$ cat config.mk
export PLATFORM = asap7
export DESIGN_NAME = cfu_cmd_sequencer
export DESIGN_NICKNAME = d
export VERILOG_FILES = /design/src/rtl/cfu_cmd_sequencer.sv
export SDC_FILE = /design/constraint.sdc
export NUM_CORES = 1
export LEC_CHECK = 0
export BUFFER_PORTS_ARGS = -buffer_cell BUFx2_ASAP7_75t_R
export CAP_MARGIN = 30
export CORE_ASPECT_RATIO = 0.7
export CORE_MARGIN = 2
export CORE_UTILIZATION = 53
export CORNER = WC
export CTS_BUF_LIST = BUFx2_ASAP7_75t_R BUFx4_ASAP7_75t_R BUFx8_ASAP7_75t_R
export DETAILED_ROUTE_END_ITERATION = 8
export PLACE_DENSITY_LB_ADDON = 0.08
export SLEW_MARGIN = 20
export SYNTH_ARGS = -nofsm -noshare
export SYNTH_HDL_FRONTEND = slang
export SYNTH_SLANG_ARGS = --single-unit
$ cat constraint.sdc
# times in ps, capacitances in fF
create_clock -name clk -period 457 [get_ports clk]
set_input_delay 45.7 -clock clk [delete_from_list [all_inputs] [get_ports clk]]
set_output_delay 45.7 -clock clk [all_outputs]
set_load 3 [all_outputs]
$ cat src/rtl/cfu_cmd_sequencer.sv
// cfu_cmd_sequencer: CFU command front-end that issues to the decoder, sequences latency, owns vl and returns responses
module cfu_cmd_sequencer #(
  parameter int VLMAX = 16,
  parameter int MUL_LAT = 3,
  parameter int VLW = 5
) (
  input  logic           clk,
  input  logic           reset,
  input  logic           cmd_valid,
  output logic           cmd_ready,
  input  logic [9:0]     cmd_payload_function_id,
  input  logic [31:0]    cmd_payload_inputs_0,
  input  logic [31:0]    cmd_payload_inputs_1,
  output logic           rsp_valid,
  input  logic           rsp_ready,
  output logic [31:0]    rsp_payload_outputs_0,
  output logic           dec_valid,
  output logic [9:0]     dec_function_id,
  output logic [31:0]    dec_inputs_0,
  output logic [31:0]    dec_inputs_1,
  input  logic [31:0]    exec_result,
  output logic [VLW-1:0] vl
);
  typedef enum logic [1:0] {IDLE, ISSUE, WAIT, RESP} state_t;
  state_t state, state_n;
  logic [VLW:0] cnt;
  logic [2:0] f3;
  logic [VLW-1:0] vl_new;
  assign f3 = dec_function_id[2:0];
  assign vl_new = dec_inputs_0 > 32'(VLMAX) ? VLW'(VLMAX) : dec_inputs_0[VLW-1:0];
  assign cmd_ready = state == IDLE && !reset;
  assign rsp_valid = state == RESP;
  assign dec_valid = state == ISSUE && f3 != 3'd0 && f3 < 3'd6;
  always_comb begin
    state_n = state;
    state_n = state == IDLE  ? (cmd_valid ? ISSUE : IDLE) :
              state == ISSUE ? ((f3 == 3'd0 || f3 > 3'd5) ? RESP : WAIT) :
              state == WAIT  ? (cnt == (VLW+1)'(1) ? RESP : WAIT) :
                               (rsp_ready ? IDLE : RESP);
  end
  always_ff @(posedge clk) begin
    if (reset) begin
      state <= IDLE;
      cnt <= '0;
      vl <= '0;
      rsp_payload_outputs_0 <= '0;
      dec_function_id <= '0;
      dec_inputs_0 <= '0;
      dec_inputs_1 <= '0;
    end else begin
      state <= state_n;
      if (state == IDLE && cmd_valid) begin
        dec_function_id <= cmd_payload_function_id;
        dec_inputs_0 <= cmd_payload_inputs_0;
        dec_inputs_1 <= cmd_payload_inputs_1;
      end
      if (state == ISSUE) begin
        cnt <= f3 == 3'd4 ? (VLW+1)'(MUL_LAT) :
               (f3 == 3'd3 && vl != '0) ? {1'b0, vl} : (VLW+1)'(1);
        rsp_payload_outputs_0 <= f3 == 3'd0 ? 32'(vl_new) : '0;
        if (f3 == 3'd0) vl <= vl_new;
      end
      if (state == WAIT) begin
        cnt <= cnt - (VLW+1)'(1);
        if (cnt == (VLW+1)'(1)) rsp_payload_outputs_0 <= exec_result;
      end
    end
  end
endmodule

; ---- Word-level counts from Yosys, hierarchy flattened
; Index checks and enable logic that the tools add are counted.
[word_totals]
output_inout_bits = 114
ff_bits = 119
input_bits = 110
[classes]
add_sub_neg = 1
eq_ne = 6
n_lt_le_gt_ge = 3
reduce_logical = 13
n_mux = 16
[op_table]
columns = op, count
row1 = two-way mux 32 bit, 3
row2 = "> comparator 32 x 5 -> 1 bit, second input constant", 1
row3 = two-way mux 5 bit, 4
row4 = two-way mux 6 bit, 2
row5 = two-way mux 2 bit, 4
row6 = "equality test 6 x 1 -> 1 bit, second input constant", 1
row7 = "subtractor 6 x 1 -> 6 bit, second input constant", 1
row8 = logical AND 1 bit, 5
row9 = nonzero test 5 bit, 1
row10 = "equality test 2 bit, second input constant", 2
row11 = "equality test 3 x 2 -> 1 bit, second input constant", 1
row12 = "equality test 3 bit, second input constant", 1
row13 = "> comparator 3 bit, second input constant", 1
row14 = zero test 3 bit, 1
row15 = "< comparator 3 bit, second input constant", 1
row16 = two-way mux 1 bit, 3
row17 = nonzero test 3 bit, 1
row18 = "equality test 2 x 1 -> 1 bit, second input constant", 1
row19 = zero test 2 bit, 1
row20 = AND reduction 2 bit, 1
row21 = nonzero test 2 bit, 1
row22 = zero test 1 bit, 1
row23 = logical OR 1 bit, 1

; ---- Depth between registers and ports, before layout
; Gate-level depths: netlist of run 1.
[depth]
word_depth = 6
depth_mapped = 8
ltp_nobuf = 5

; ---- Worst setup path before layout of run 1
; No wires, ideal clock.
[synth_timing]
path_type = reg2reg
from = register dec_inputs_0[29]
to = register vl[2]
required_time_ps = 428.7
path_buffers = 0
slack_ps = 89.1
period_less_slack_ps = 367.9
stages_incl_launch_ff = 6
setup_ps = 28.3
arrival_ps = 339.7
path_cell_list = DFFHQNx1 -> AND4x1 -> AND5x1 -> AND4x2 -> AND4x1 -> OA21x2
[synth_via]
elab_chain_cells = 2
[synth_lines]
columns = element, line
row1 = "start, declared", 19  ; output logic [31:0] dec_inputs_0,
row2 = "start signal, assigned", 54  ; dec_inputs_0 <= cmd_payload_inputs_0;
row3 = > comparator 32 x 5 -> 1 bit, 30  ; assign vl_new = dec_inputs_0 > 32'(VLMAX) ? VLW'(VLMAX) : dec_inputs_0[VLW-1:0];
row4 = two-way mux 5 bit, 30
row5 = "end signal, assigned", 61  ; if (f3 == 3'd0) vl <= vl_new;
row6 = "end, declared", 22  ; output logic [VLW-1:0] vl
; Every way passes these cells.
; A chain may end at the register's enable or synchronous reset.

; ---- Worst setup path in the final report of run 1
[layout_timing]
from = register state[0]
to = register rsp_payload_outputs_0[16]
[layout_via]
elab_chain_cells = 4
word_cells_on_any_way = 5
[layout_lines]
columns = element, line
row1 = "start, declared", 25  ; state_t state, state_n;
row2 = "start signal, assigned", 51  ; state <= state_n;
row3 = equality test 2 x 1 -> 1 bit, 57  ; if (state == ISSUE) begin
row4 = two-way mux 32 bit, 57
row5 = two-way mux 32 bit, 65  ; if (cnt == (VLW+1)'(1)) rsp_payload_outputs_0 <= exec_result;
row6 = two-way mux 32 bit (*), 63  ; if (state == WAIT) begin
row7 = "end signal, assigned", 60  ; rsp_payload_outputs_0 <= f3 == 3'd0 ? 32'(vl_new) : '0;
row8 = "end signal, assigned", 65
row9 = "end, declared", 16  ; output logic [31:0] rsp_payload_outputs_0,
; Mark *: on every way between the ends. The rest lies on a longest branch, timed or not.

==> summary.md, run 1 <==
| Metric | Value |
|---|---|
| Yosys top cell area share | `0.421` |
| Max Clock Skew | `between 8 and 9 ps` |
| Area grow syn2layout | `35.1%` |
| Largest family of logic cells by synthesized area | `compound AO/OA/AOI/OAI gates` |
| R2R Setup Slk | `approximately 18 ps` |
| Diode count | `0` |
| Hold Crit Depth | `3` |
| Cell with the most instances after synthesis | `INVx1` |
| Number of global-route vias before repair | `6672` |
| Top_reg_cell synth | `DFFHQNx1` |
| Area share of and/or/nand/nor cells after synthesis | `0.126` |
| Top-level I/O count | `~220` |
| Syn Std Cell Area | `just over 80 µm²` |
| CP Launch Type | `flop` |
| Tot Pwr | `0.000736 W` |
| Initial DRC Count | `roughly 140` |
| Synthesized flop and latch total | `roughly 120` |
| CTS tree | `built` |
| Crit Path Max Fanout | `18` |
| Most Frequent Cell on Critical Path | `BUFx2` |
| Adder-Cell Fraction of Synth Area | `0` |
| WL final | `between 2000 and 2500 µm` |
| Worst hold slack | `roughly 7.4 ps` |
| All-layer global routing usage | `0.0956` |
| Fillers | `~740` |
| Worst path cell trace | `BUFx2, BUFx2, AND4x1, AND2x2, AND2x4, BUFx6f, OR3x1, AOI21x1` |
| HP Class | `primary input to flop` |
| Crit Path Category | `flop to flop` |
| Fin crit period | `between 400 and 500 ps` |
| Via/cell ratio | `between 6 and 7` |
| Row Count | `38` |
| Largest net degree at the start of global routing | `65` |
| Finished Cell Area | `roughly 110 µm²` |
| Least-Margin Pin Slew | `between 150 and 200 ps` |
| Fin. max-slew vios | `0` |
| First-pass GRT wire length | `3430 µm` |
| Worst Reg-to-Reg Cells | `8` |
| Clk slew on worst S/H paths | `between 20 and 25 ps` |
| DRT antenna net count | `0` |
| Largest area contributor in the netlist | `DFFHQNx1` |
| Num CTS Buffers | `17` |
| Nets | `about 1100` |
| Core outline area | `152 µm²` |
| Worst path max stage delay | `87 ps` |
| CTS Root Cell | `BUFx4` |
| Asr flop ratio synth | `0` |
| Routed wire per std cell | `approximately 2.1 µm` |
| Final GP Congestion | `0.557` |
| Hold Violations, Final | `0` |
| Xor and xnor area share after synthesis | `0.00195` |
| Worst skew pair latency | `approximately 120 ps` |
| Initial core utilization | `0.541` |
| HPWL Detailed | `1600 µm` |
| Longest Clk Path Bufs | `2` |
| Syn nets | `798` |
| Critical R2R Capture | `rsp_payload_outputs_0[16]$_SDFF_PP0_` |
| Power per cell area | `about 6600 nW/µm²` |
| Max-Cap Viols | `0` |
| Die W | `between 15 and 20 µm` |
| Slowest CP cell | `DFFHQNx1` |
| # clock sinks | `approximately 120` |
| Via count | `about 7300` |
| Worst path required time | `547 ps` |
| Leakage | `1460 nW` |
| Fin crit share | `0.960` |
| Max-slew headroom | `0.513` |
| Critical Path AT | `roughly 530 ps` |
| Largest cells by area after synthesis | `DFFHQNx1 42%, OA211x2 11%, BUFx2 10%, AO21x1 8.0%, INVx1 6.4%` |
| RR Startpoint | `state[0]$_SDFF_PP0_` |
| Status | `complete, no violations` |
| Seq/Total Area, Yosys | `0.421` |
| Die height | `about 14 µm` |
| Commonest cells in the netlist | `121 x INVx1, 119 x DFFHQNx1, 115 x BUFx2` |
| I/O Buffers | `between 200 and 250` |
| First-pass DRT Iterations | `6` |
| Synth cell types | `29` |
| Pre-CTS setup slack | `about 60 ps` |
| HP Start | `cmd_payload_inputs_0[18]` |
| Ys Warns | `1` |
| Max Freq | `2280 MHz` |
| CTS H-Tree Depth | `4` |
| Area after DPL | `between 90 and 100 µm²` |
| Post-synthesis compound-gate area fraction | `0.268` |
| Max VDD drop | `~3.7 mV` |
| Avg Inst Size Synth | `~0.12 µm²` |
| Die Area | `around 270 µm²` |
| Min-Delay Endpoint | `dec_inputs_0[18]$_SDFFE_PP0P_` |
| Mapped Cells | `roughly 700` |
| Setup ws final | `18.2 ps` |
| Grt total ovfl | `0` |
| Post-layout util | `0.731` |
| Endpoint type of the worst setup path | `flop` |
| DRC Markers | `0` |
| Setup-failing EPs final | `0` |
| Share of cells above drive strength 1 | `0.550` |
## cell usage in the layout, fill, tap and decap left out, types with 2 or more instances in the layout
| master | Yosys | layout |
|---|---|---|
| BUFx2 | 115 | 415 |
| INVx1 | 121 | 120 |
| DFFHQNx1 | 119 | 119 |
| OA211x2 | 77 | 77 |
| AO21x1 | 75 | 75 |
| NAND2x1 | 36 | 36 |
| OR3x1 | 34 | 34 |
| AOI21x1 | 33 | 33 |
| BUFx8 | 0 | 16 |
| AND3x1 | 14 | 14 |
| AND4x1 | 9 | 9 |
| AND2x2 | 9 | 8 |
| INVx2 | 2 | 7 |
| INVx3 | 0 | 7 |
| BUFx3 | 7 | 6 |
| NOR2x1 | 5 | 5 |
| OA21x2 | 5 | 5 |
| BUFx6f | 4 | 5 |
| AOI221x1 | 4 | 4 |
| OAI21x1 | 3 | 3 |
| OR2x2 | 3 | 3 |
| BUFx5 | 0 | 3 |
| AO221x1 | 2 | 2 |
| AND5x1 | 2 | 2 |
| AOI211x1 | 2 | 2 |
| INVx4 | 0 | 2 |
| BUFx12f | 0 | 2 |
## state kept, by name (all words and copies together), names as in the netlist
register	flops
state	2
vl	5
dec_inputs_1	32
cnt	6
rsp_payload_outputs_0	32
dec_function_id	10
dec_inputs_0	32
## report_power, final
part	leakage (nW)	switching, W	internal (W)
sequential	321	0.0000126	0.000285
combinational	1070	0.000116	0.000115
clock	70.2	0.0000988	0.000107
total	1460	0.000227	0.000507
## worst max-delay path by stage
| stage | slack [ps] | cells after the start | to | startpoint |
|---|---|---|---|---|
| after CTS | 9 | 4 | dec_valid | dec_function_id[2]$_SDFFE_PP0P_ |
| after global placement | 70 | 6 | rsp_payload_outputs_0[23]$_SDFF_PP0_ | state[1]$_SDFF_PP0_ |
| after global routing | -0.1 | 4 | cmd_ready | state[1]$_SDFF_PP0_ |
| after detailed placement | 60 | 6 | rsp_payload_outputs_0[16]$_SDFF_PP0_ | state[1]$_SDFF_PP0_ |
| final | 18 | 8 | rsp_payload_outputs_0[16]$_SDFF_PP0_ | state[0]$_SDFF_PP0_ |
| after floorplan | 89 | 5 | vl[2]$_SDFFE_PP0P_ | dec_inputs_0[29]$_SDFFE_PP0P_ |
## critical path, delay by kind of cell, from the launching register on
kind | cells | cell delay [ps]
compound gates | 1 | 20
buf+inv | 3 | 128
simple gates | 4 | 172
flops | 1 | 87
## cell type report
type | count | area [µm²] | area share
flip-flops and latches | 119 | 34.7 | 0.312
multi-input cells | 319 | 32.7 | 0.294
repair buffers | 430 | 32.3 | 0.290
inverters | 123 | 5.44 | 0.0488
clock buffers | 18 | 2.97 | 0.0267
well taps | 76 | 2.22 | 0.0199
clock inverters | 14 | 1.02 | 0.00916
## logic make-up (layout without fill, tap and decap cells)
kind of cell           Yosys count  after routing
AO/OA/AOI/OAI                  203            203
XOR/XNOR                         1              1
buffers and inverters          250            585
flip-flops                     119            119
AND/OR/NAND/NOR                115            115
## layer usage
layer / routed length [µm] / vias to the layer above / global-route usage / share of wire
M1: - / 2842 / - / -
M2: 819 / 3723 / 0.204 / 0.36
M3: 1020 / 550 / 0.175 / 0.44
M4: 303 / 150 / 0.0556 / 0.13
M5: 155 / 2 / 0.0374 / 0.068
M6: 0 / 0 / 0 / 0
M7: 0 / - / 0 / 0
## per-stage QoR
step	TNS, ps	cells
after floorplan	0	688
after global placement	0	877
after detailed placement	0	877
after CTS	0	1050
after global routing	-0.147	1099
final	0	1099
## repair_timing
| item | CTS | global route |
|---|---|---|
| hold buffers | 139 | 46 |
| setup endpoints to repair | 2 | 1 |
| endpoints found under the hold margin | 107 | 53 |
| gates resized for setup | 1 | 2 |
| setup buffers | 3 | 1 |
(Power assumes the default switching activity.)
==> run 2: changes to the inputs <==
BUFFER_PORTS_ARGS = -buffer_cell BUFx4_ASAP7_75t_R   (was -buffer_cell BUFx2_ASAP7_75t_R)
==> summary.md, run 2 (synthesis gave the netlist of run 1 again) <==
| Metric | Value |
|---|---|
| Status | `complete, no violations` |
| Fin. max-slew vios | `0` |
| Share of cells above drive strength 1 | `0.520` |
| Worst path required time | `slightly above 400 ps` |
| RSZ-0062 raised after global routing | `false` |
| Commonest non-fill, non-tap cell in the layout | `BUFx4` |
| Via count | `6807` |
| HP Start | `exec_result[26]` |
| Number of global-route vias before repair | `roughly 6500` |
| Diode count | `0` |
| Worst skew pair latency | `~120 ps` |
| Least-Margin Pin Slew | `about 150 ps` |
| Initial DRC Count | `roughly 140` |
| I/O Buffers | `223` |
| First-pass DRT Iterations | `4` |
| CP Launch Type | `flop` |
| Hold Violations, Final | `0` |
| Worst path max stage delay | `approximately 79 ps` |
| Max Freq | `between 2000 and 2500 MHz` |
| Area after DPL | `just under 100 µm²` |
| Endpoint type of the worst setup path | `output port` |
| Slowest CP cell | `DFFHQNx1` |
| Area grow syn2layout | `37.5%` |
| All-layer global routing usage | `0.0966` |
| Fin crit share | `0.963` |
| Finished Cell Area | `approximately 110 µm²` |
| Fin Setup TNS | `0 ps` |
| First-pass GRT wire length | `~3400 µm` |
| Core outline area | `~150 µm²` |
| Fin crit period | `~440 ps` |
| Max-Cap Viols | `0` |
| CTS H-Tree Depth | `4` |
| DRT antenna net count | `0` |
| Post-layout util | `0.744` |
| Longest Clk Path Bufs | `2` |
| Grt total ovfl | `0` |
| WL final | `between 2000 and 2500 µm` |
| Num CTS Buffers | `17` |
| HP Class | `primary input to flop` |
| Largest net degree at the start of global routing | `54` |
| Clk slew on worst S/H paths | `24 ps` |
| Crit Path Category | `flop to output port` |
| Power per cell area | `roughly 6700 nW/µm²` |
| Critical Path AT | `roughly 390 ps` |
| Min-Delay Endpoint | `rsp_payload_outputs_0[26]$_SDFF_PP0_` |
| Die W | `~19 µm` |
| DRC Markers | `0` |
| Most frequent cells in the layout | `224 x BUFx4, 134 x BUFx2, 120 x INVx1, 119 x DFFHQNx1, 77 x OA211x2` |
| Top Registers | `dec_inputs_0 (32), dec_inputs_1 (32), rsp_payload_outputs_0 (32)` |
| Hold Crit Depth | `4` |
| Nets | `1056` |
| RR Startpoint | `state[0]$_SDFF_PP0_` |
| Setup-failing EPs final | `0` |
| Tot Pwr | `about 0.00076 W` |
| Die Area | `273 µm²` |
| Row Count | `38` |
| Worst path cell trace | `BUFx2, AND2x4, OA211x2, BUFx4` |
| Fillers | `slightly above 700` |
| Max-slew headroom | `0.529` |
| Pre-CTS setup slack | `approximately 56 ps` |
| Critical R2R Capture | `rsp_payload_outputs_0[11]$_SDFF_PP0_` |
| Worst Reg-to-Reg Cells | `8` |
| Crit Path Max Fanout | `10` |
| Max Clock Skew | `about 8.4 ps` |
| Setup ws final | `about 17 ps` |
| Via/cell ratio | `approximately 6.6` |
| Die height | `14.4 µm` |
| CTS Root Cell | `BUFx4` |
| Leakage | `1650 nW` |
| Routed wire per std cell | `between 2 and 2.5 µm` |
| R2R Setup Slk | `around 23 ps` |
| Max VDD drop | `3.26 mV` |
| Final GP Congestion | `approximately 0.54` |
| Initial core utilization | `0.541` |
| Top-level I/O count | `~220` |
| CTS tree | `built` |
| HPWL Detailed | `roughly 1600 µm` |
| # clock sinks | `approximately 120` |
[run 2: cell count changes in the layout (fill, tap and decap cells not counted)]
cell / before / now
AND2x4: 1 / 2
AND2x6: 1 / 0
BUFx2: 415 / 134
BUFx3: 6 / 5
BUFx4: 1 / 224
BUFx5: 3 / 1
BUFx8: 16 / 19
INVx2: 7 / 6
INVx3: 7 / 3
INVx6: 1 / 0
[run 2: critical path: cells and delay by family, from the launching register on]
family / cells / cell delay (ps)
AO/OA/AOI/OAI: 1 / 57
buffers and inverters: 2 / 96
flip-flops: 1 / 79
AND/OR/NAND/NOR: 1 / 45
[run 2: final cells by class]
type	count	area (µm²)	share of cell area
inverters	123	5.42	0.0478
well taps	76	2.22	0.0195
clock inverters	8	0.569	0.00502
multi-input cells	319	32.7	0.288
repair buffers	366	34.0	0.300
clock buffers	24	3.72	0.0328
flip-flops and latches	119	34.7	0.306
[run 2: per-layer routing]
metal / routed length (µm) / track usage / vias to the layer above
M1: - / - / 2714
M2: 792 / 0.197 / 3454
M3: 993 / 0.180 / 487
M4: 280 / 0.0549 / 152
M5: 165 / 0.0455 / 0
M6: 0 / 0 / 0
M7: 0 / 0 / -
[run 2: worst max-delay path by stage]
stage | startpoint | to | depth (start not counted)
finish | state[1]$_SDFF_PP0_ | dec_valid | 4
global route | state[1]$_SDFF_PP0_ | dec_valid | 4
CTS | dec_function_id[2]$_SDFFE_PP0P_ | dec_valid | 4
detailed placement | state[0]$_SDFF_PP0_ | rsp_payload_outputs_0[27]$_SDFF_PP0_ | 6
global placement | state[0]$_SDFF_PP0_ | rsp_payload_outputs_0[27]$_SDFF_PP0_ | 6
floorplan | dec_inputs_0[29]$_SDFFE_PP0P_ | vl[2]$_SDFFE_PP0P_ | 5
[run 2: power by group]
group	switching, W	total, W	internal [W]	leakage, nW
registers	0.0000126	0.000298	0.000286	321
logic	0.000113	0.000246	0.000131	1250
clock network	0.0000931	0.000218	0.000124	76.3
[run 2: repair_timing]
action	CTS	global route
setup buffers	2	4
resized for setup	1	0
endpoints found under the hold margin	107	13
hold buffers	108	11
setup endpoints to repair	1	1
[run 2: stage by stage]
| stage | cells | hold slack, ps |
|---|---|---|
| CTS | 1018 | 2.26 |
| floorplan | 688 | 48.8 |
| global route | 1035 | 0.0219 |
| global placement | 876 | 82.9 |
| detailed placement | 876 | 83.4 |
| finish | 1035 | 5.11 |
